File: config.mk
export PLATFORM = asap7
export DESIGN_NAME = packet_channel_fifo
export DESIGN_NICKNAME = d
export VERILOG_FILES = /design/src/rtl/packet_channel_fifo.sv
export SDC_FILE = /design/constraint.sdc
export NUM_CORES = 1
export LEC_CHECK = 0
export BUFFER_PORTS_ARGS = -buffer_cell BUFx4_ASAP7_75t_R
export CORE_ASPECT_RATIO = 1.2
export CORE_MARGIN = 1
export CORE_UTILIZATION = 59
export CORNER = BC
export CTS_BUF_LIST = BUFx4_ASAP7_75t_R BUFx8_ASAP7_75t_R BUFx16f_ASAP7_75t_R
export CTS_CLUSTER_DIAMETER = 5
export DETAILED_ROUTE_END_ITERATION = 10
export PLACE_DENSITY = 0.87
export SYNTH_ARGS = -nofsm -noshare
export SYNTH_HDL_FRONTEND = slang
export SYNTH_SLANG_ARGS = --single-unit
export TNS_END_PERCENT = 100
File: constraint.sdc
# times in ps, capacitances in fF
create_clock -name clk -period 270 [get_ports clk]
set_input_delay 67.5 -clock clk [delete_from_list [all_inputs] [get_ports clk]]
set_output_delay 67.5 -clock clk [all_outputs]
set_load 0.5 [all_outputs]
File: src/rtl/packet_channel_fifo.sv
// Packet FIFO with per-channel drop mask, saturating drop counter and an
// optional output transform (payload + 1, channel inverted). Strict FIFO
// order across channels, no bypass: a stored packet is visible the cycle
// after its push at the earliest.
module packet_channel_fifo #(
    parameter int unsigned PAYLOAD_W = 8,
    parameter int unsigned CH_W      = 2,
    parameter int unsigned DEPTH     = 4,
    parameter int unsigned XFORM     = 1
) (
    input  logic                         clk,
    input  logic                         rst,
    input  logic                         in_valid,
    output logic                         in_ready,
    input  logic [PAYLOAD_W-1:0]         in_payload,
    input  logic [CH_W-1:0]              in_channel,
    input  logic [(1 << CH_W)-1:0]       ch_mask,
    input  logic                         flush,
    output logic                         out_valid,
    input  logic                         out_ready,
    output logic [PAYLOAD_W-1:0]         out_payload,
    output logic [CH_W-1:0]              out_channel,
    output logic [$clog2(DEPTH+1)-1:0]   count,
    output logic [15:0]                  drop_count
);

    localparam int unsigned PTR_W = (DEPTH > 1) ? $clog2(DEPTH) : 1;
    localparam int unsigned CNT_W = $clog2(DEPTH + 1);

    typedef struct packed {
        logic [PAYLOAD_W-1:0] payload;
        logic [CH_W-1:0]      channel;
    } entry_t;

    // Storage is deliberately left unreset; it is only visible while count != 0.
    entry_t             mem_q [DEPTH];

    logic [PTR_W-1:0]   wr_ptr_q, wr_ptr_d;
    logic [PTR_W-1:0]   rd_ptr_q, rd_ptr_d;
    logic [CNT_W-1:0]   count_q,  count_d;
    logic [15:0]        drop_q,   drop_d;

    logic               push_c;
    logic               masked_c;
    logic               store_c;
    logic               pop_c;
    entry_t             head_c;

    // Handshake decode: ready looks only at registered fill level and flush.
    always_comb begin
        in_ready  = (count_q < CNT_W'(DEPTH)) && !flush;
        out_valid = (count_q != '0);
        push_c    = in_valid && in_ready;
        masked_c  = ch_mask[in_channel];
        store_c   = push_c && !masked_c;
        pop_c     = out_valid && out_ready && !flush;
    end

    // Next-state for pointers, fill level and drop counter; flush wins over pop.
    always_comb begin
        wr_ptr_d = wr_ptr_q;
        rd_ptr_d = rd_ptr_q;
        count_d  = count_q;
        drop_d   = drop_q;

        if (flush) begin
            wr_ptr_d = '0;
            rd_ptr_d = '0;
            count_d  = '0;
        end else begin
            if (store_c) begin
                wr_ptr_d = wr_ptr_q + PTR_W'(1);
            end
            if (pop_c) begin
                rd_ptr_d = rd_ptr_q + PTR_W'(1);
            end
            case ({store_c, pop_c})
                2'b10:   count_d = count_q + CNT_W'(1);
                2'b01:   count_d = count_q - CNT_W'(1);
                default: count_d = count_q;
            endcase
            if (push_c && masked_c && (drop_q != 16'hFFFF)) begin
                drop_d = drop_q + 16'd1;
            end
        end
    end

    // Control state register; reset overrides flush, push and pop.
    always_ff @(posedge clk) begin
        if (rst) begin
            wr_ptr_q <= '0;
            rd_ptr_q <= '0;
            count_q  <= '0;
            drop_q   <= '0;
        end else begin
            wr_ptr_q <= wr_ptr_d;
            rd_ptr_q <= rd_ptr_d;
            count_q  <= count_d;
            drop_q   <= drop_d;
        end
    end

    // Packet storage write; mask is sampled here only, never re-applied later.
    always_ff @(posedge clk) begin
        if (store_c && !rst) begin
            mem_q[wr_ptr_q] <= '{payload: in_payload, channel: in_channel};
        end
    end

    // Head presentation: zero when empty, optionally transformed when valid.
    always_comb begin
        head_c      = mem_q[rd_ptr_q];
        out_payload = '0;
        out_channel = '0;
        if (out_valid) begin
            if (XFORM != 0) begin
                out_payload = head_c.payload + PAYLOAD_W'(1);
                out_channel = ~head_c.channel;
            end else begin
                out_payload = head_c.payload;
                out_channel = head_c.channel;
            end
        end
    end

    assign count      = count_q;
    assign drop_count = drop_q;

endmodule

==> results.yml, run 1 <==
sta:
  finalHoldViolations: 0
  worst_pin_slew_ps: 77.33
  post_route_worst_setup_slack_ps: -34.56
  max_freq_ghz: 3.283
  period_needed_ps: 304.6
  final-max-slew-violation-count: 0
  final_min_period_over_clock_period_pct: 112.8
  setup-tns-final_ps: -251.7
  timing.max_slew.rel_slack_pct: 75.83
  grt_setup_unrepaired: "yes"
  finalSetupViolCount: 9
  final.setup_skew_ps: 2.812
clock_network:
  clock_tree_from_tritoncts: "done"
  worst_skew_pair.late_latency_ps: 46
  num_clock_sinks: 65
  max-clock-path-buffers: 2
  cts_hold_buffers: 0
  htree_levels: 3
  cts-root-buf: "BUFx4_ASAP7_75t_R"
  cts-buffers-inserted: 9
  worst_setup_hold_path_clk_slew_ps: 16
routing:
  wl_m3_um: 546
  drt-vias-per-instance: 7.107
  route.final.wire_length_mm: 1.002
  routedLengthm2_um: 335
  residual_antenna_violating_net_count_after_detailed_routing: 0
  routed-via-count: 3930
  drt_pre_antenna_iters: 3
  drt_iter0_markers: 91
  drc: 0
  topRoutingLayerUsed: "M5"
  wl_m4_um: 94
  detail_route.wl_per_cell_um: 1.812
worst_setup_path:
  crit_path_max_fanout: 8
  worst_r2r_path_depth: 5
  cp.arrival_ps: 237
  critPathKind: "reg2out"
  critical_path.startpoint_type: "flop"
  critical_path_required_ps: 203
  timing.critical_path.to_type: "output port"
logic_synthesis:
  synthCells: 415
  synth.yosys.warnings: 1
  synth_area_leaders: "DFFHQNx1_ASAP7_75t_R, AO21x1_ASAP7_75t_R, OA211x2_ASAP7_75t_R"
  synth_seq_area_share_pct: 36.02
  syn_area_um2: 52.62
  ys_dominant_reg_cell: "DFFHQNx1_ASAP7_75t_R"
  yosysMostFrequentCell: "DFFHQNx1_ASAP7_75t_R"
  synth_cell_types: 35
  synth_commonest_cells: "DFFHQNx1_ASAP7_75t_R, INVx1_ASAP7_75t_R, AO21x1_ASAP7_75t_R"
  ys_seq_elements: 65
  yosysTopAreaCellShare_pct: 36.02
  synth_async_sr_flop_share_pct: 0
  synth_nets: 434
  syn_area_per_cell_um2: 0.1268
  netlist.top_cell.by_area: "DFFHQNx1_ASAP7_75t_R"
placed_design:
  globalplace.congestion: 0.5541
  placedInstanceArea_um2: 59.24
  buffer_ports.inserted: 49
  post-dp-hpwl_um: 731.9
  placement.setup.worst_slack_ps: 7.188
cells_and_area:
  layout-drive-gt1-share_pct: 40.04
  syn_to_final_growth_pct: 18.43
  antenna-diode-count: 0
  filler_cell_count: 454
  final_net_count: 492
  area_used_by_sequential_logic_in_the_layout_um2: 18.95
  multiInputGateArea_um2: 29.68
  layout.cell_area.non_filler_um2: 62.31
pwr:
  power_density_nw_per_um2: 13660
  total_leakage_power_nw: 42.00
  power.ir.vdd_worst_mv: 4.123
  design_power_total_uw: 850.9
floorplan:
  design.portCount: 50
  start_util_pct: 59.73
  dieArea_um2: 131.1
  area_of_the_core_um2: 88.09
  die_span_in_x_um: 10.62
  die_h_um: 12.34
  rows: 38
run_status:
  run_status: "finished, violations left"
  failed_checks: "negative setup slack"
hold_path:
  holdPathStages: 1
  class_of_the_tightest_hold_or_removal_check: "reg2reg"
global_routing:
  grt_first_pass_wirelength_mm: 1.645
  grt_max_degree: 21
  grt-ovfl-total: 0
  first_global_vias: 3833
  grt_use_total_pct: 9.687
run:
  max-cap-violations: 0
worst paths after layout:
kind / from / to / slack (ps)
setup / recovery: flop / out_payload[6] / -35
hold / removal: mem_q[1][0] / mem_q[1][0] / 36
setup reg to reg: drop_count[2] / drop_count[14] / 54
hold reg to reg: mem_q[1][0] / mem_q[1][0] / 36
logic make-up after synthesis:
group / after synthesis / share of synthesized area (%)
and+or+nand+nor: 145 / 25.85
AOI/OAI and AO/OA: 124 / 28.79
buffers and inverters: 76 / 7.814
DFF: 65 / 36.02
xor gates and xnor gates: 5 / 1.524
per-layer routing:
| metal | up-vias | global-route usage (%) |
|---|---|---|
| M7 | - | 0 |
| M6 | 0 | 0 |
| M5 | 0 | 2.762 |
| M4 | 29 | 3.933 |
| M3 | 219 | 22.21 |
| M2 | 2125 | 17.87 |
| M1 | 1557 | - |
final cells by class:
class                           instances  share of cell area [%]
Tap cell                               76                   3.556
Multi-Input combinational cell        274                   47.64
Timing Repair Buffer                   73                   12.31
Sequential cell                        65                   30.42
Inverter                               50                   3.580
Clock buffer                           12                   2.199
Clock inverter                          3                  0.3042
flip-flops by register name (all words and copies together) (netlist names), named ones only:
signal / flops
wr_ptr_q: 2
drop_count: 16
mem_q: 40
count: 3
rd_ptr_q: 2
stage by stage:
step	hold WS, ps	std cells	utilization (%)
detailed placement	35.94	527	67.25
floorplan	34.70	415	-
CTS	36.21	552	70.61
global placement	35.76	527	67.25
finish	36.42	553	70.74
global route	36.30	553	70.74
what timing repair did:
item | 4_1_cts | 5_1_grt
pin swaps | 16 | 5
cloned | 2 | 0
setup buffers | 8 | 1
resized for setup | 18 | 1
setup endpoints to repair | 9 | 9
cell usage in the layout (no fill, tap or decap), types with 4 or more instances in the layout:
| cell | instances |
|---|---|
| INVx1_ASAP7_75t_R | 47 |
| DFFHQNx1_ASAP7_75t_R | 65 |
| NAND2x1_ASAP7_75t_R | 20 |
| BUFx3_ASAP7_75t_R | 18 |
| AO21x1_ASAP7_75t_R | 42 |
| XNOR2x2_ASAP7_75t_R | 5 |
| AOI211x1_ASAP7_75t_R | 9 |
| OA211x2_ASAP7_75t_R | 25 |
| NOR2x1_ASAP7_75t_R | 29 |
| AND3x1_ASAP7_75t_R | 25 |
| BUFx4_ASAP7_75t_R | 52 |
| OR5x1_ASAP7_75t_R | 4 |
| OR2x2_ASAP7_75t_R | 10 |
| OR3x1_ASAP7_75t_R | 12 |
| BUFx4f_ASAP7_75t_R | 7 |
| OR4x1_ASAP7_75t_R | 4 |
| OA21x2_ASAP7_75t_R | 14 |
| AOI21x1_ASAP7_75t_R | 5 |
| OAI21x1_ASAP7_75t_R | 10 |
| AND2x2_ASAP7_75t_R | 21 |
| AO211x2_ASAP7_75t_R | 9 |
| OR4x2_ASAP7_75t_R | 5 |
| BUFx6f_ASAP7_75t_R | 5 |
| INVx2_ASAP7_75t_R | 5 |
report_power, final:
group	total (mW)	leakage [nW]	internal (mW)	switching [mW]
Combinational	0.178	31.1	0.102	0.0769
Clock	0.253	1.18	0.125	0.128
Sequential	0.419	9.74	0.400	0.0192
worst max-delay path, cell delays in order (launching register included):
cell and delay [ps]:
DFFHQNx1_ASAP7_75t_R 43, BUFx3_ASAP7_75t_R 20, BUFx12f_ASAP7_75t_R 15, NAND2x2_ASAP7_75t_R 5
OA211x2_ASAP7_75t_R 26, AO21x2_ASAP7_75t_R 30, NAND3x1_ASAP7_75t_R 16, AND3x1_ASAP7_75t_R 21
BUFx4f_ASAP7_75t_R 13
Power figures use the tool's default switching activity.
==> inputs of run 2 (changes only) <==
- CAP_MARGIN: default -> 0
- CORE_ASPECT_RATIO: 1.2 -> 1.75
- PLACE_DENSITY: 0.87 -> 0.82
==> results.yml, run 2 (synthesis results as in run 1) <==
run_status:
  run_status: "finished, violations left"
  failed_checks: "negative setup slack"
clock_network:
  clock_tree_from_tritoncts: "done"
  htree_levels: 3
  cts-buffers-inserted: 9
  worst_setup_hold_path_clk_slew_ps: 15
  cts-root-buf: "BUFx4_ASAP7_75t_R"
  worst_skew_pair.late_latency_ps: 46
  cts_hold_buffers: 0
  num_clock_sinks: 65
  max-clock-path-buffers: 2
sta:
  max_freq_ghz: 3.269
  finalHoldViolations: 0
  finalHoldWorstSlack_ps: 39.26
  finalSetupViolCount: 10
  setup-tns-final_ps: -235.5
  grt_setup_unrepaired: "yes"
  post_route_worst_setup_slack_ps: -35.93
  final.setup_skew_ps: 2.948
  timing.max_slew.rel_slack_pct: 76.77
  worst_pin_slew_ps: 74.34
  period_needed_ps: 305.9
  final_min_period_over_clock_period_pct: 113.3
  final-max-slew-violation-count: 0
global_routing:
  grt_use_total_pct: 9.429
  first_global_vias: 3676
  grt_first_pass_wirelength_mm: 1.614
  grt_max_degree: 24
  grt-ovfl-total: 0
pwr:
  design_power_total_uw: 873.9
  power_density_nw_per_um2: 14070
  power.ir.vdd_worst_mv: 3.588
  total_leakage_power_nw: 40.76
floorplan:
  die_h_um: 14.49
  area_of_the_core_um2: 85.95
  design.portCount: 50
  dieArea_um2: 132.4
  die_span_in_x_um: 9.138
  start_util_pct: 61.22
  rows: 45
cells_and_area:
  mostFrequentLayoutCells: "DFFHQNx1_ASAP7_75t_R, BUFx4_ASAP7_75t_R, INVx1_ASAP7_75t_R, AO21x1_ASAP7_75t_R, NOR2x1_ASAP7_75t_R"
  layout.cell_area.non_filler_um2: 62.11
  layout-drive-gt1-share_pct: 39.07
  largest_reg_flops: 40
  antenna-diode-count: 0
  registers.top_by_ff_count: "mem_q"
  syn_to_final_growth_pct: 18.04
  layout_commonest_cell: "DFFHQNx1_ASAP7_75t_R"
  final_net_count: 485
worst_setup_path:
  peak_per_stage_delay_on_the_critical_path_ps: 46
  critPathKind: "reg2out"
  crit_path_max_fanout: 7
  critical_path_required_ps: 203
  critical_path.startpoint_type: "flop"
  cp.arrival_ps: 238
  timing.critical_path.to_type: "output port"
  cpMaxStageDelayCell: "DFFHQNx1_ASAP7_75t_R"
  timing.critical_path.cells: "BUFx3, AND2x2, AOI211x1, OA222x2, AO31x2, AND3x1, BUFx4f"
routing:
  detail_route.wl_per_cell_um: 1.775
  routed-via-count: 3786
  drc: 0
  drt-vias-per-instance: 6.749
  route.final.wire_length_um: 996
  residual_antenna_violating_net_count_after_detailed_routing: 0
  drt_iter0_markers: 76
  drt_pre_antenna_iters: 3
placed_design:
  globalplace.congestion: 0.5445
  post-dp-hpwl_um: 789
  buffer_ports.inserted: 49
  placedInstanceArea_um2: 59.68
hold_path:
  class_of_the_tightest_hold_or_removal_check: "reg2reg"
run:
  max-cap-violations: 0
[run 2: cell count changes in the layout (fill, tap and decap cells not counted), moves of 2 or more]
| cell | previous run | this run |
|---|---|---|
| BUFx4f_ASAP7_75t_R | 7 | 4 |
| BUFx3_ASAP7_75t_R | 18 | 14 |
| AND2x2_ASAP7_75t_R | 21 | 18 |
| INVx2_ASAP7_75t_R | 5 | 3 |
| BUFx4_ASAP7_75t_R | 52 | 56 |
| AND2x4_ASAP7_75t_R | 1 | 4 |
| BUFx6f_ASAP7_75t_R | 5 | 3 |
[run 2: cell type report]
cell class	instances	area [um2]
Multi-Input combinational cell	274	29.80
Fill cell	471	23.84
Sequential cell	65	18.97
Timing Repair Buffer	66	6.721
Tap cell	90	2.624
Inverter	50	2.216
Clock buffer	14	1.648
Clock inverter	2	0.1312
[run 2: worst max-delay path: cells and delay by family (launching register included)]
family	cells	cell delay, ps
compound gates	3	72
buf+inv	2	35
flops	1	46
simple gates	2	37
[run 2: path summary, 6_finish.rpt]
path                       from        endpoint  slack [ps]  cells after the start
setup / recovery           flop  out_payload[5]         -36                      7
hold / removal      mem_q[1][1]     mem_q[1][1]          39                      1
hold reg to reg     mem_q[1][1]     mem_q[1][1]          39                      1
setup reg to reg  drop_count[2]  drop_count[14]          50                      5
[run 2: repair_timing]
item | CTS | global route
resized for setup | 10 | 2
endpoints found under the setup margin | 9 | 11
setup buffers | 1 | 2
cloned | 0 | 0
pin swaps | 5 | 5
[run 2: per-layer routing]
layer	global-route usage (%)	up-vias	wire [um]
M7	0	-	0
M3	23.12	165	574
M6	0	0	0
M4	2.663	34	59
M2	15.40	2043	325
M1	-	1544	-
M5	3.892	0	36
[run 2: power by group]
group          leakage [nW]  switching (mW)  internal, mW  total (mW)
clock                  1.38           0.127         0.149       0.276
combinational          29.6          0.0753         0.102       0.177
sequential             9.78          0.0198         0.400       0.420
[run 2: through the flow]
stage | utilization [%] | std cells | worst slack [ps]
3_5_place_dp | 69.43 | 542 | 7.836
2_1_floorplan | - | 415 | 13.26
3_3_place_gp | 69.43 | 542 | 10.91
4_1_cts | 71.98 | 559 | -36.44
6_report | 72.26 | 561 | -35.93
5_1_grt | 72.26 | 561 | -44.03
